`src/rtl/fetch_pkg.sv`:
```
// Shared types and defaults for the instruction fetch unit.
package fetch_pkg;

    typedef enum logic [1:0] {
        ST_FETCH = 2'd0,
        ST_WAIT  = 2'd1,
        ST_HOLD  = 2'd2
    } fetch_state_t;

    localparam int unsigned STEP_DEFAULT     = 4;
    localparam logic [63:0] RESET_PC_DEFAULT = 64'h0;

endpackage

```
`src/rtl/fetch_if.sv`:
```
// Instruction-memory read port: request/address out, ready/data back in the same cycle.
interface fetch_if #(
    parameter int unsigned BUS = 32
);
    logic           imem_req;
    logic [BUS-1:0] imem_addr;
    logic           imem_ready;
    logic [BUS-1:0] imem_data;

    modport master (
        output imem_req,
        output imem_addr,
        input  imem_ready,
        input  imem_data
    );

    modport slave (
        input  imem_req,
        input  imem_addr,
        output imem_ready,
        output imem_data
    );
endinterface

```
`src/rtl/pc_reg.sv`:
```
// Program counter: reset to RESET_PC, redirect load beats sequential increment (wraps modulo 2^BUS).
module pc_reg #(
    parameter int unsigned    BUS      = 32,
    parameter int unsigned    STEP     = 4,
    parameter logic [BUS-1:0] RESET_PC = '0
) (
    input  logic           clk,
    input  logic           rst,
    input  logic           i_inc,
    input  logic           i_load,
    input  logic [BUS-1:0] i_load_addr,
    output logic [BUS-1:0] o_pc
);
    logic [BUS-1:0] r_pc;

    always_ff @(posedge clk) begin
        if (rst) begin
            r_pc <= RESET_PC;
        end else if (i_load) begin
            r_pc <= i_load_addr;
        end else if (i_inc) begin
            r_pc <= r_pc + BUS'(STEP);
        end
    end

    assign o_pc = r_pc;
endmodule

```
`src/rtl/fetch_unit.sv`:
```
// Fetch FSM + output register; one cycle from memory handshake to valid_out, stall freezes outputs in HOLD.
// Optional FETCH_PERF_CNT_EN adds saturating fetch_count / redirect_count outputs.
module fetch_unit
    import fetch_pkg::*;
#(
    parameter int unsigned    BUS      = 32,
    parameter int unsigned    STEP     = STEP_DEFAULT,
    parameter logic [BUS-1:0] RESET_PC = BUS'(RESET_PC_DEFAULT)
) (
    input  logic           clk,
    input  logic           rst,
    input  logic           branch_taken,
    input  logic [BUS-1:0] jump_address,
    input  logic           stall,
    fetch_if.master        imem,
    output logic [BUS-1:0] inst_out,
    output logic [BUS-1:0] pc_out,
    output logic           valid_out
`ifdef FETCH_PERF_CNT_EN
    ,
    output logic [31:0]    fetch_count,
    output logic [31:0]    redirect_count
`endif
);
    fetch_state_t   r_state;
    fetch_state_t   w_state_nxt;
    logic [BUS-1:0] w_pc;
    logic           w_out_ld;
    logic           w_valid_clr;
    logic           w_pc_inc;
    logic           w_pc_load;
    logic [BUS-1:0] r_inst;
    logic [BUS-1:0] r_pc_out;
    logic           r_valid;

    pc_reg #(
        .BUS      (BUS),
        .STEP     (STEP),
        .RESET_PC (RESET_PC)
    ) u_pc_reg (
        .clk         (clk),
        .rst         (rst),
        .i_inc       (w_pc_inc),
        .i_load      (w_pc_load),
        .i_load_addr (jump_address),
        .o_pc        (w_pc)
    );

    assign imem.imem_addr = w_pc;

    always_ff @(posedge clk) begin
        if (rst) begin
            r_state <= ST_FETCH;
        end else begin
            r_state <= w_state_nxt;
        end
    end

    // Priority: redirect, then a held output under stall, then the memory handshake.
    always_comb begin
        w_state_nxt   = r_state;
        w_out_ld      = 1'b0;
        w_valid_clr   = 1'b0;
        w_pc_inc      = 1'b0;
        w_pc_load     = 1'b0;
        imem.imem_req = (r_state != ST_HOLD);
        if (branch_taken) begin
            w_state_nxt = ST_FETCH;
            w_pc_load   = 1'b1;
            w_valid_clr = 1'b1;
        end else begin
            case (r_state)
                ST_HOLD: begin
                    if (!stall) begin
                        w_state_nxt = ST_FETCH;
                        w_valid_clr = 1'b1;
                    end
                end
                ST_FETCH, ST_WAIT: begin
                    if (r_valid && stall) begin
                        w_state_nxt = ST_HOLD;
                    end else if (imem.imem_ready) begin
                        w_state_nxt = ST_FETCH;
                        w_out_ld    = 1'b1;
                        w_pc_inc    = 1'b1;
                    end else begin
                        w_state_nxt = ST_WAIT;
                        w_valid_clr = 1'b1;
                    end
                end
                default: begin
                    w_state_nxt = ST_FETCH;
                    w_valid_clr = 1'b1;
                end
            endcase
        end
    end

    always_ff @(posedge clk) begin
        if (rst) begin
            r_inst   <= '0;
            r_pc_out <= '0;
            r_valid  <= 1'b0;
        end else if (w_out_ld) begin
            r_inst   <= imem.imem_data;
            r_pc_out <= w_pc;
            r_valid  <= 1'b1;
        end else if (w_valid_clr) begin
            r_valid  <= 1'b0;
        end
    end

    assign inst_out  = r_inst;
    assign pc_out    = r_pc_out;
    assign valid_out = r_valid;

`ifdef FETCH_PERF_CNT_EN
    logic [31:0] r_fetch_cnt;
    logic [31:0] r_redirect_cnt;

    always_ff @(posedge clk) begin
        if (rst) begin
            r_fetch_cnt    <= '0;
            r_redirect_cnt <= '0;
        end else begin
            if (w_out_ld && (r_fetch_cnt != '1)) begin
                r_fetch_cnt <= r_fetch_cnt + 32'd1;
            end
            if (branch_taken && (r_redirect_cnt != '1)) begin
                r_redirect_cnt <= r_redirect_cnt + 32'd1;
            end
        end
    end

    assign fetch_count    = r_fetch_cnt;
    assign redirect_count = r_redirect_cnt;
`endif
endmodule
```
`src/flat_wrapper.sv`:
```
// flat-port wrapper written by rule: the top's interface ports become plain ports
module fetch_unit_flat import fetch_pkg::*;
#(
    parameter int unsigned    BUS      = 32,
    parameter int unsigned    STEP     = STEP_DEFAULT,
    parameter logic [BUS-1:0] RESET_PC = BUS'(RESET_PC_DEFAULT)
)
  (clk, rst, branch_taken, jump_address, stall, inst_out, pc_out, valid_out, imem_imem_req, imem_imem_addr, imem_imem_ready, imem_imem_data);
  fetch_if #(.BUS(BUS)) imem_i ();
  input  logic clk;
  input  logic rst;
  input  logic branch_taken;
  input  logic [BUS-1:0] jump_address;
  input  logic stall;
  output logic [BUS-1:0] inst_out;
  output logic [BUS-1:0] pc_out;
  output logic valid_out;
  output wire logic [$bits(imem_i.imem_req)-1:0] imem_imem_req;
  output wire logic [$bits(imem_i.imem_addr)-1:0] imem_imem_addr;
  input wire logic [$bits(imem_i.imem_ready)-1:0] imem_imem_ready;
  input wire logic [$bits(imem_i.imem_data)-1:0] imem_imem_data;
  assign imem_imem_req = imem_i.imem_req;
  assign imem_imem_addr = imem_i.imem_addr;
  assign imem_i.imem_ready = imem_imem_ready;
  assign imem_i.imem_data = imem_imem_data;
  fetch_unit #(.BUS(BUS), .STEP(STEP), .RESET_PC(RESET_PC)) u_core (.clk(clk), .rst(rst), .branch_taken(branch_taken), .jump_address(jump_address), .stall(stall), .imem(imem_i), .inst_out(inst_out), .pc_out(pc_out), .valid_out(valid_out));
endmodule
```
`config.mk`:
```
export PLATFORM = ihp-sg13g2
export DESIGN_NAME = fetch_unit_flat
export DESIGN_NICKNAME = d
export VERILOG_FILES = /design/src/rtl/fetch_pkg.sv /design/src/rtl/fetch_if.sv /design/src/rtl/pc_reg.sv /design/src/rtl/fetch_unit.sv /design/src/flat_wrapper.sv
export SDC_FILE = /design/constraint.sdc
export NUM_CORES = 1
export LEC_CHECK = 0
export ABC_AREA = 1
export BUFFER_PORTS_ARGS = -buffer_cell sg13g2_buf_4
export CORE_MARGIN = 22
export CORE_UTILIZATION = 45
export CTS_BUF_LIST = sg13g2_buf_16
export CTS_CLUSTER_SIZE = 5
export DETAILED_ROUTE_END_ITERATION = 8
export PLACE_DENSITY_LB_ADDON = 0.08
export REMOVE_ABC_BUFFERS = 1
export SLEW_MARGIN = 10
export SYNTH_ARGS = -nofsm -noshare
export SYNTH_HDL_FRONTEND = slang
export SYNTH_SLANG_ARGS = --single-unit
```
`constraint.sdc`:
```
create_clock -name clk -period 4.3 [get_ports clk]
set_clock_uncertainty 0.2 [all_clocks]
set_input_delay 0.645 -clock clk [delete_from_list [all_inputs] [get_ports clk]]
set_output_delay 0.645 -clock clk [all_outputs]
set_load 0.02 [all_outputs]
```
# Yosys cells after proc, flatten, opt, wreduce, memory -nomap -nowiden
# Cells that the tools add are included.
# totals
regBits	99
input_bits	69
output_inout_bits	98
wordCells	34
# op_classes
addsub	1
eq_ne	4
mux	18
reduce_logical	6
# ops
operator	n
2-to-1 mux 32 bit	2
adder 32 x 3 -> 32 bit (second input constant)	1
2-to-1 mux 1 bit	12
2-to-1 mux 2 bit	2
inequality test 2 bit (second input constant)	2
case mux 2 bit (2 select lines)	1
nonzero test 2 bit	2
OR reduction 2 bit	2
== test 2 x 1 -> 1 bit (second input constant)	1
== test 2 bit (second input constant)	1
zero test 2 bit	1
case mux 1 bit (2 select lines)	1
logical AND 1 bit	1

# Depth between registers and ports, before layout
# Gate-level depths: netlist of the first run.
# logic_depth
word_depth	6
depth_mapped	17
mapped_depth_nobuf	17

# Modules after synthesis
# From an unflattened synthesis of the first run, not the netlist that was laid out.
# hier_totals
hier_cells	527
area_unflattened_um2	9482.8
# by_module_without_submodules
mod	instances	cells_each	area_per_inst_um2	seq_area_each_um2
fetch_unit	1	300	6198.0	3282.2
pc_reg	1	227	3284.8	1567.6

# Worst setup path after synthesis of the first run
# OpenSTA, ideal clock, no wires.
# synth_timing
path_type	reg2reg
startpoint	reg u_core.u_pc_reg.r_pc[2] (netlist: u_core.u_pc_reg.o_pc[2])
endpoint	reg u_core.u_pc_reg.r_pc[31] (netlist: u_core.u_pc_reg.o_pc[31])
setup_ns	0.121
t_arrival_ns	2.209
required_time_ns	3.979
slack_ns	1.770
path_stages_with_launch	18
path_buffers	0
synth_period_minus_slack_ns	2.530
cell_sequence	dfrbpq_1 > nand2_2 > nor3_2 > nand4_1 > nor3_2 > nand4_1 > nor3_2 > nand4_1 > nor3_2 > nand3_1 > nor3_2 > nand3_1 > nor3_2 > nand2_2 > nand2_1 > nand3_1 > nand2_1 > a21oi_2
# synth_between
elab_chain_cells	3
# synth_rtl
element	line_no	text
start: declaration	pc_reg.sv:14	logic [BUS-1:0] r_pc;
start signal: assignment	pc_reg.sv:20	r_pc <= i_load_addr;
start signal: assignment	pc_reg.sv:22	r_pc <= r_pc + BUS'(STEP);
adder 32 x 3 -> 32 bit	pc_reg.sv:22	
2-to-1 mux 32 bit	pc_reg.sv:21	end else if (i_inc) begin
2-to-1 mux 32 bit	pc_reg.sv:19	end else if (i_load) begin
# No other way between the ends. The select of a mux whose other input is x is not followed.
# A chain may end at the register's enable or synchronous reset.

# Final worst setup path of the first run
# Same ends and word-level chain as after synthesis.

==> results.sh, run 1 <==
export IMPL_status="finished with violations"
export IMPL_violations="max-fanout violations"
export IMPL_cts_buffers=17
export IMPL_place_congestion=0.5767
export IMPL_fin_ws_ns=1.277
export IMPL_power_leakage_nw=446.9
export IMPL_synthesis_area_um2=8379
export IMPL_hold_class="reg -> reg"
export IMPL_yosysMostFrequentCell="dfrbpq_1"
export IMPL_cp_end_kind="flop"
export IMPL_use_metal4_pct=0.1233
export IMPL_coreArea_um2=18040
export IMPL_grt_use_metal3_pct=13.04
export IMPL_antenna_found_initial=0
export IMPL_grt_pass1_vias=4440
export IMPL_ios=167
export IMPL_yosysWarningCount=1
export IMPL_drt_wl_total_um=20080
export IMPL_routedWlPerCell_um=24.37
export IMPL_h_tree_depth=4
export IMPL_pre_cts_ws_ns=1.323
export IMPL_synth_commonest_cells="dfrbpq_1 (99), a21oi_1 (95), inv_1 (86), o21ai_1 (74)"
export IMPL_drt_iter0_markers=153
export IMPL_clock_sinks=99
export IMPL_worst_pin_slew_ns=0.3713
export IMPL_dr_pass1_iters=4
export IMPL_final_layout_size_suffix_gt1_share_pct=23.54
export IMPL_synth_cell_types=25
export IMPL_setup_viol=0
export IMPL_ff_latch_area_um2=4850
export IMPL_ys_top_cells_by_area="dfrbpq_1 (58%), a21oi_1 (10%), o21ai_1 (8.0%)"
export IMPL_grt_pass1_wl_um=31050
export IMPL_cts_buffer_depth=2
export IMPL_max_cap_violations=0
export IMPL_synth_top_area_share_pct=57.89
export IMPL_path_cells="nand2_2 -> nor3_2 -> nand4_1 -> nor3_2 -> nand4_1 -> nor3_2 -> nand4_1 -> nor3_2 -> nand3_1 -> nor3_2 -> nand3_1 -> nor3_2 -> nand2_2 -> nand2_1 -> nand3_1 -> nand2_1 -> a21oi_2"
export IMPL_postCtsSetupBuffers=0
export IMPL_synth_avg_cell_area_um2=16.18
export IMPL_ctsResizeCount=0
export IMPL_multi_input_area_um2=2725
export IMPL_worstPathRequired_ns=4.18
export IMPL_netlist_instances=518
export IMPL_placed_area_um2=11520
export IMPL_die_h_um=180.5
export IMPL_vias=4310
export IMPL_ir_worst_vdd_mv=3.782
export IMPL_top_usage_layer="Metal2"
export IMPL_cts_tree="done"
export IMPL_cp_slowest_cell="nand3_1"
export IMPL_syn2layout_area_growth_pct=47.57
export IMPL_start_kind="flop"
export IMPL_io_buffers=166
export IMPL_globalRoutemetal2Util_pct=21.21
export IMPL_critical_path_class="reg -> reg"
export IMPL_synth_ff_type="dfrbpq_1"
export IMPL_n_antenna_cell=0
export IMPL_track_usage_pct=8.353
export IMPL_yosysSeqAreaShare_pct=57.89
export IMPL_drv_fanout=1
export IMPL_yosys_area_top_type="dfrbpq_1"
export IMPL_rows=35
export IMPL_reg2reg_depth=17
export IMPL_grt_max_degree=17
export IMPL_die_area_um2=32560
export IMPL_ant_nets=0
export IMPL_fin_nets=882
export IMPL_slew_headroom_pct=85.19
export IMPL_slew_viol_final=0
export IMPL_crit_fanout=5
export IMPL_min_period_ns=3.023
export IMPL_critPathMostFrequentCell="nor3_2"
export IMPL_rsz0062_at_grt="no"
export IMPL_crit_arrival_ns=2.91
export IMPL_slowest_delay_ns=0.28
export IMPL_hold_viol=0
export IMPL_viasPerCell=5.231
export IMPL_die_w_um=180.5
export IMPL_clk_latency_ns=0.21
export IMPL_p_per_area_nw_per_um2=197.5
export IMPL_fmax_mhz=330.8
export IMPL_ys_ff_latch=99
export IMPL_clk_pin_slew_ns=0.03
export IMPL_timing_final_crit_share_pct=70.31
export IMPL_tap_cells=0
export IMPL_nFillCells=878
export IMPL_stdcell_area_um2=12370
export IMPL_hold_path_depth=1
export IMPL_grt_overflow=0
export IMPL_post_dp_hpwl_um=16660
export IMPL_root_buffer="buf_16"
export IMPL_drc=0
export IMPL_ctsHoldBuffers=0
export IMPL_start_util_pct=46.46
export IMPL_tns_ns=0
sequential cells by signal, summed over array words and instances (netlist names):
signal,count
u_core.u_pc_reg.o_pc,32
u_core.pc_out,32
u_core.valid_out,1
u_core.inst_out,32
u_core.r_state,2
logic make-up (layout without fill, tap and decap cells):
group | Yosys count | after routing | share of synthesized area, %
AND/OR/NAND/NOR | 95 | 95 | 9.854
other | 1 | 99 | 0.08663
AO/OA/AOI/OAI | 200 | 200 | 22.49
XOR/XNOR | 1 | 1 | 0.1733
buffers and inverters | 122 | 330 | 9.507
flip-flops | 99 | 99 | 57.89
report_power, final:
part           switching [mW]  total [mW]  internal [mW]
registers              0.0265        1.34           1.32
logic                   0.130       0.242          0.112
clock network           0.278       0.858          0.580
through the flow:
step           std cells  power [mW]  utilization [%]  hold WS (ns)
6_report             824       2.442            68.56       0.07705
5_1_grt              824       2.516            68.56        0.1055
4_1_cts              824       2.460            68.56       0.08046
3_5_place_dp         794       1.595            63.89       0.06982
3_3_place_gp         794       1.590            63.89       0.05433
2_1_floorplan        582       1.455                -       0.04820
worst max-delay path: cells and delay by family, from the launching register on:
kind | cells | cell delay, ns
simple gates | 16 | 2.40
compound gates | 1 | 0.05
flops | 1 | 0.23
per-layer routing:
| layer | up-vias | wire length [um] |
|---|---|---|
| Metal1 | 2326 | - |
| Metal2 | 1920 | 10760 |
| Metal3 | 60 | 9022 |
| Metal4 | 4 | 294 |
| Metal5 | - | 8 |
worst paths after layout:
check / start / end / slack (ns)
worst min-delay path: u_core.r_state[1] / u_core.r_state[0] / 0.08
worst max register to register: u_core.u_pc_reg.o_pc[2] / u_core.u_pc_reg.o_pc[31] / 1.28
worst min register to register: u_core.r_state[1] / u_core.r_state[0] / 0.08
worst max-delay path: u_core.u_pc_reg.o_pc[2] / u_core.u_pc_reg.o_pc[31] / 1.28
cell usage in the layout, fill, tap and decap left out, drive strengths merged:
master	instances
nor3	10
a21o	2
dfrbpq	99
xnor2	1
nand2b	1
tiehi	99
and3	1
nor2	22
a221oi	2
nand2	31
nand3	24
nand4	3
a22oi	26
o21ai	74
a21oi	96
and2	3
inv	101
buf	229
area by class of cell:
| class | count | share of cell area (%) |
|---|---|---|
| flip-flops and latches | 99 | 39.22 |
| tie cells | 99 | 5.811 |
| clock buffers | 17 | 6.236 |
| repair buffers | 212 | 22.19 |
| inverters | 88 | 3.933 |
| clock inverters | 13 | 0.5723 |
| multi-input cells | 296 | 22.04 |
Power figures use the tool's default switching activity.
==> run 2, diff against run 1 <==
--- a/config.mk
+++ b/config.mk
@@ -5,7 +5,7 @@
 export SDC_FILE = /design/constraint.sdc
 export NUM_CORES = 1
 export LEC_CHECK = 0
-export ABC_AREA = 1
+export ABC_AREA = 0
 export BUFFER_PORTS_ARGS = -buffer_cell sg13g2_buf_4
 export CORE_MARGIN = 22
 export CORE_UTILIZATION = 45
==> constraint.sdc (replaced) <==
create_clock -name clk -period 2.9 [get_ports clk]
set_clock_uncertainty 0.2 [all_clocks]
set_input_delay 0.435 -clock clk [delete_from_list [all_inputs] [get_ports clk]]
set_output_delay 0.435 -clock clk [all_outputs]
set_load 0.02 [all_outputs]
==> run 2 against run 1 <==
The flow still finishes with violations (max-fanout violations). Non-clock buffer count is 5 higher. Combinational power is 22% higher. Sequential power is 46% higher. Flip-flop and latch count stayed put. Design area is 3.4% higher. Critical path depth is 12 lower. Sequential share of layout area is 1.3 points lower. Clock power is 49% higher. Clock-buffer cell count stayed put. Area after synthesis is 6.0% higher. Global-route usage is 0.13 points higher. Worst setup slack worse by 0.24 ns. Largest cell class unchanged. Largest power group unchanged.
==> results.sh, run 2 <==
export IMPL_ys_top_cells_by_area="dfrbpq_1 (55%), nand2_1 (12%), a21oi_1 (8.3%)"
export IMPL_post_dp_hpwl_um=17530
export IMPL_grt_pass1_wl_um=32400
export IMPL_setup_viol=0
export IMPL_syn2layout_area_growth_pct=43.91
export IMPL_power_leakage_nw=486.4
export IMPL_synth_commonest_cells="nand2_1 (148), dfrbpq_1 (99), a21oi_1 (81), buf_1 (34), o21ai_1 (21)"
export IMPL_clk_latency_ns=0.22
export IMPL_path_cells="and4_1 -> nand4_1 -> nor4_1 -> mux2_1 -> nor3_1"
export IMPL_antenna_found_initial=0
export IMPL_ctsHoldBuffers=0
export IMPL_final_layout_size_suffix_gt1_share_pct=23.63
export IMPL_yosysMostFrequentCell="nand2_1"
export IMPL_timing_final_crit_share_pct=64.33
export IMPL_finish_utilization_pct=67.03
export IMPL_rows=36
export IMPL_clk_pin_slew_ns=0.03
export IMPL_die_h_um=184.5
export IMPL_crit_family="simple AND/OR/NAND/NOR gates"
export IMPL_hold_viol=0
export IMPL_synth_top_area_share_pct=54.60
export IMPL_crit_arrival_ns=1.75
export IMPL_p_sw_share_pct=17.33
export IMPL_p_comb_share_pct=8.4
export IMPL_drt_wl_total_um=21340
export IMPL_synth_cell_types=33
export IMPL_h_tree_depth=4
export IMPL_cp_end_kind="flop"
export IMPL_timing_hold_ws_ns=0.09522
export IMPL_fin_nets=896
export IMPL_max_cap_violations=0
export IMPL_vias=4433
export IMPL_slew_viol_final=0
export IMPL_hold_class="reg -> reg"
export IMPL_ir_worst_vdd_mv=11.21
export IMPL_worst_pin_slew_ns=0.5484
export IMPL_postCtsSetupBuffers=0
export IMPL_synth_ff_type="dfrbpq_1"
export IMPL_reg2reg_setup_slack_ns=1.03
export IMPL_routedWlPerCell_um=25.46
export IMPL_yosysSeqAreaShare_pct=54.60
export IMPL_n_antenna_cell=0
export IMPL_ff_latch_area_um2=4850
export IMPL_power_mw=3.540
export IMPL_grt_pass1_vias=4581
export IMPL_track_usage_pct=8.482
export IMPL_yosys_area_top_type="dfrbpq_1"
export IMPL_tap_cells=0
export IMPL_mostFrequentLayoutCells="buf_4 (166), nand2_1 (148), dfrbpq_1 (99), tiehi (99), a21oi_1 (81)"
export IMPL_yosysWarningCount=1
export IMPL_status="finished with violations"
export IMPL_die_w_um=184.5
export IMPL_viasPerCell=5.290
export IMPL_die_area_um2=34040
export IMPL_p_int_mw=2.926
export IMPL_drv_fanout=1
export IMPL_switching_power_mw=0.6134
export IMPL_p_seq_share_pct=55.5
export IMPL_grt_max_degree=17
export IMPL_violations="max-fanout violations"
export IMPL_crit_reg2reg_launch="u_core.u_pc_reg.o_pc[8]"
export IMPL_cts_tree="done"
export IMPL_slew_headroom_pct=78.13
export IMPL_start_util_pct=46.58
export IMPL_worst_path_buf_inv=0
export IMPL_ys_ff_latch=99
export IMPL_p_clk_share_pct=36.1
export IMPL_coreArea_um2=19070
export IMPL_fmax_mhz=536.0
export IMPL_grt_overflow=0
export IMPL_worstPathRequired_ns=2.78
export IMPL_setup_worst_path_start="u_core.u_pc_reg.o_pc[8]"
export IMPL_p_per_area_nw_per_um2=276.9
export IMPL_rsz0062_at_grt="no"
export IMPL_crit_fanout=8
export IMPL_start_kind="flop"
export IMPL_clock_sinks=99
export IMPL_ant_nets=0
export IMPL_ios=167
export IMPL_root_buffer="buf_16"
export IMPL_cts_buffers=17
export IMPL_drt_iter0_markers=219
export IMPL_io_buffers=166
export IMPL_cp_slowest_cell="nand4_1"
export IMPL_drc=0
export IMPL_nFillCells=926
export IMPL_synthesis_area_um2=8883
export IMPL_place_congestion=0.5581
export IMPL_tns_ns=0
export IMPL_min_period_ns=1.866
export IMPL_multi_input_area_um2=3538
export IMPL_synth_avg_cell_area_um2=16.42
export IMPL_cts_buffer_depth=2
export IMPL_dr_pass1_iters=5
export IMPL_critical_path_class="reg -> reg"
export IMPL_final_common_cell="buf_4"
export IMPL_slowest_delay_ns=0.47
export IMPL_netlist_instances=541
export IMPL_ctsResizeCount=0
export IMPL_worstHoldStart="u_core.pc_out[0]"
run 2: logic make-up after synthesis:
family / synth area share (%)
DFF: 54.60
AOI/OAI and AO/OA: 10.89
muxes: 1.225
xor gates and xnor gates: 2.778
buffers and inverters: 5.494
other: 0.08170
and+or+nand+nor: 24.94
run 2: worst paths after layout:
kind	to	cells past startpoint
worst min register to register	u_core.pc_out[0]	2
worst max-delay path	u_core.u_pc_reg.o_pc[20]	5
worst max register to register	u_core.u_pc_reg.o_pc[20]	5
worst min-delay path	u_core.pc_out[0]	2
run 2: routing by layer:
layer / vias to the layer above / track usage, % / wire [um]
Metal5: - / 0 / 0
Metal4: 0 / 0 / 443
Metal3: 78 / 13.32 / 9645
Metal2: 1974 / 21.56 / 11250
Metal1: 2381 / - / -
run 2: power by group through the flow:
stage / Sequential [mW] / Combinational [mW] / Clock [mW]
2_1_floorplan: 2.00 / 0.0887 / 0
3_3_place_gp: 1.98 / 0.292 / 0
3_5_place_dp: 1.98 / 0.297 / 0
4_1_cts: 1.96 / 0.298 / 1.30
5_1_grt: 1.97 / 0.324 / 1.35
6_report: 1.96 / 0.296 / 1.28
run 2: area by class of cell:
type / count / area share [%]
repair buffers: 217 / 21.80
clock inverters: 13 / 0.5535
tie cells: 99 / 5.620
multi-input cells: 384 / 27.68
inverters: 9 / 0.3832
flip-flops and latches: 99 / 37.94
clock buffers: 17 / 6.032
run 2: worst register-to-register path: cells and delay by family, from the launching register on:
kind / cells / stage delay, ns
DFF: 1 / 0.28
muxes: 1 / 0.22
and+or+nand+nor: 4 / 1.03
run 2: metrics by stage:
stage          setup WS [ns]  area [um^2]  cells
2_1_floorplan         0.1282         9155    591
3_3_place_gp          0.9477        11940    808
3_5_place_dp          0.9062        11940    808
4_1_cts                1.010        12780    838
5_1_grt               0.8041        12780    838
6_report               1.034        12780    838
==> run 3, diff against run 2 <==
==> constraint.sdc (replaced) <==
create_clock -name clk -period 1.7 [get_ports clk]
set_clock_uncertainty 0.2 [all_clocks]
set_input_delay 0.255 -clock clk [delete_from_list [all_inputs] [get_ports clk]]
set_output_delay 0.255 -clock clk [all_outputs]
set_load 0.02 [all_outputs]
==> run 3 against run 2 <==
The flow still finishes with violations (max-fanout violations). Via count grew 3.1%. Critical path depth grew 1. Flip-flop and latch count did not move. Clock-buffer cell count did not move. Non-clock buffer count is 48 higher. Maximum frequency up 18%. Combinational power up 95%. Register-to-register slack got worse by 0.92 ns. Worst hold slack got worse by 0.081 ns. Sequential power rose by 70%. Critical endpoint is now u_core.u_pc_reg.o_pc[30]. Critical path type unchanged. Global-route usage rose by 0.36 points.
==> results.sh, run 3 (synthesis gave the netlist of run 2 again) <==
export IMPL_status="finished with violations"
export IMPL_violations="max-fanout violations"
export IMPL_fmax_mhz=632.3
export IMPL_slowest_delay_ns=0.28
export IMPL_p_seq_share_pct=54.7
export IMPL_drt_wl_total_um=22170
export IMPL_power_mw=6.097
export IMPL_hold_end="u_core.u_pc_reg.o_pc[27]"
export IMPL_timing_final_crit_share_pct=93.03
export IMPL_coreArea_um2=19070
export IMPL_hold_path_depth=3
export IMPL_vias=4572
export IMPL_tap_cells=0
export IMPL_antenna_found_initial=0
export IMPL_grt_pass1_vias=4866
export IMPL_grt_overflow=0
export IMPL_root_buffer="buf_16"
export IMPL_stdcell_area_um2=13400
export IMPL_metal2Wirelength_um=11990
export IMPL_worstHoldStart="jump_address[27]"
export IMPL_crit_family="simple AND/OR/NAND/NOR gates"
export IMPL_grt_pass1_wl_um=33690
export IMPL_final_common_cell="buf_4"
export IMPL_min_period_ns=1.581
export IMPL_p_int_mw=5.033
export IMPL_post_dp_hpwl_um=17970
export IMPL_path_cells="buf_1 -> nand4_1 -> or4_1 -> nor4_1 -> mux2_1 -> nor3_1"
export IMPL_ios=167
export IMPL_crit_arrival_ns=1.46
export IMPL_cts_buffer_depth=2
export IMPL_drt_iter0_markers=206
export IMPL_setup_viol=0
export IMPL_slew_viol_final=0
export IMPL_hold_viol=0
export IMPL_dr_pass1_iters=4
export IMPL_mostFrequentLayoutCells="buf_4 (169), nand2_1 (148), dfrbpq_1 (99), tiehi (99), a21oi_1 (81)"
export IMPL_reg2reg_setup_slack_ns=0.12
export IMPL_rows=36
export IMPL_die_area_um2=34040
export IMPL_clock_sinks=99
export IMPL_grt_max_degree=17
export IMPL_worstPathRequired_ns=1.58
export IMPL_critical_path_class="reg -> reg"
export IMPL_clk_latency_ns=0.21
export IMPL_rsz0062_at_grt="no"
export IMPL_place_congestion=0.5572
export IMPL_pre_cts_ws_ns=0.04825
export IMPL_io_buffers=166
export IMPL_slew_headroom_pct=89.60
export IMPL_place_inst=836
export IMPL_final_layout_size_suffix_gt1_share_pct=23.36
export IMPL_h_tree_depth=4
export IMPL_layoutNonFillerInstCount=886
export IMPL_placed_area_um2=12220
export IMPL_start_kind="flop"
export IMPL_ant_nets=0
export IMPL_reg2reg_to="u_core.u_pc_reg.o_pc[30]"
export IMPL_p_comb_share_pct=9.4
export IMPL_cts_buffers=17
export IMPL_power_leakage_nw=462.1
export IMPL_worst_path_buf_inv=1
export IMPL_p_sw_share_pct=17.45
export IMPL_n_antenna_cell=0
export IMPL_cp_slowest_cell="or4_1"
export IMPL_postCtsSetupBuffers=0
export IMPL_nFillCells=885
export IMPL_crit_fanout=5
export IMPL_cp_end_kind="flop"
export IMPL_timing_hold_ws_ns=0.01426
export IMPL_syn2layout_area_growth_pct=50.84
export IMPL_reg2reg_depth=6
export IMPL_switching_power_mw=1.064
export IMPL_wl_metal3_um=9903
export IMPL_hold_class="in -> reg"
export IMPL_dr_wl_metal4_um=277
export IMPL_ir_worst_vdd_mv=5.348
export IMPL_p_per_area_nw_per_um2=455.0
export IMPL_crit_reg2reg_launch="u_core.u_pc_reg.o_pc[11]"
export IMPL_die_h_um=184.5
export IMPL_track_usage_pct=8.841
export IMPL_clk_pin_slew_ns=0.03
export IMPL_die_w_um=184.5
export IMPL_fin_ws_ns=0.1185
export IMPL_start_util_pct=46.58
export IMPL_viasPerCell=5.160
export IMPL_cts_tree="done"
export IMPL_p_clk_share_pct=35.9
export IMPL_max_cap_violations=0
export IMPL_fin_nets=944
export IMPL_worst_pin_slew_ns=0.2608
export IMPL_drc=0
export IMPL_drv_fanout=1
export IMPL_routedWlPerCell_um=25.02
-- run 3: cell count changes in the layout (fill, tap and decap cells not counted) --
| cell | delta |
|---|---|
| buf_8 | +3 |
| buf_1 | +20 |
| buf_2 | +2 |
| nor4_2 | +1 |
| buf_4 | +3 |
| dlygate4sd3_1 | +20 |
| nor4_1 | -1 |
-- run 3: power groups by stage --
stage	Combinational (mW)	Sequential, mW	Clock [mW]
after floorplan	0.151	3.41	0
after global placement	0.539	3.35	0
after detailed placement	0.546	3.36	0
after CTS	0.572	3.33	2.23
after global routing	0.630	3.34	2.30
final	0.576	3.33	2.19
-- run 3: area by class of cell --
| type | instances | area (um^2) | share of cell area [%] |
|---|---|---|---|
| sequential | 99 | 4850 | 36.20 |
| multi-input combinational | 384 | 3549 | 26.49 |
| timing repair buffer | 265 | 3391 | 25.31 |
| clock buffer | 17 | 771.1 | 5.755 |
| tie | 99 | 718.5 | 5.362 |
| clock inverter | 13 | 70.76 | 0.5281 |
| inverter | 9 | 48.99 | 0.3656 |
-- run 3: worst min-delay path, cell delays in order --
cell and delay [ns]:
buf_4 0.06, nand2_1 0.04, o21ai_1 0.05
-- run 3: worst max path at each step --
| stage | depth (start not counted) | startpoint | end |
|---|---|---|---|
| finish | 6 | u_core.u_pc_reg.o_pc[11] | u_core.u_pc_reg.o_pc[30] |
| global route | 7 | u_core.u_pc_reg.o_pc[8] | u_core.u_pc_reg.o_pc[21] |
| CTS | 6 | u_core.u_pc_reg.o_pc[11] | u_core.u_pc_reg.o_pc[30] |
| detailed placement | 9 | imem_imem_ready | u_core.pc_out[8] |
| global placement | 9 | imem_imem_ready | u_core.pc_out[0] |
| floorplan | 4 | branch_taken | u_core.inst_out[0] |
-- run 3: per-stage QoR --
step,setup TNS [ns],util [%]
5_1_grt,0,70.25
4_1_cts,0,69.85
3_3_place_gp,0,64.07
2_1_floorplan,-62.19,-
3_5_place_dp,0,64.07
6_report,0,70.25
-- run 3: timing repair --
action | 4_1_cts | 5_1_grt
hold buffers | 16 | 4
gates resized for setup | 0 | 1
hold endpoints to repair | 16 | 4
setup endpoints to repair | 0 | 2
-- run 3: metal layers --
metal	vias to the layer above	part of all wire, %	GRT usage (%)
Metal4	0	1.2	0.01330
Metal3	52	45	13.95
Metal5	-	0	0
Metal1	2478	-	-
Metal2	2042	54	22.37
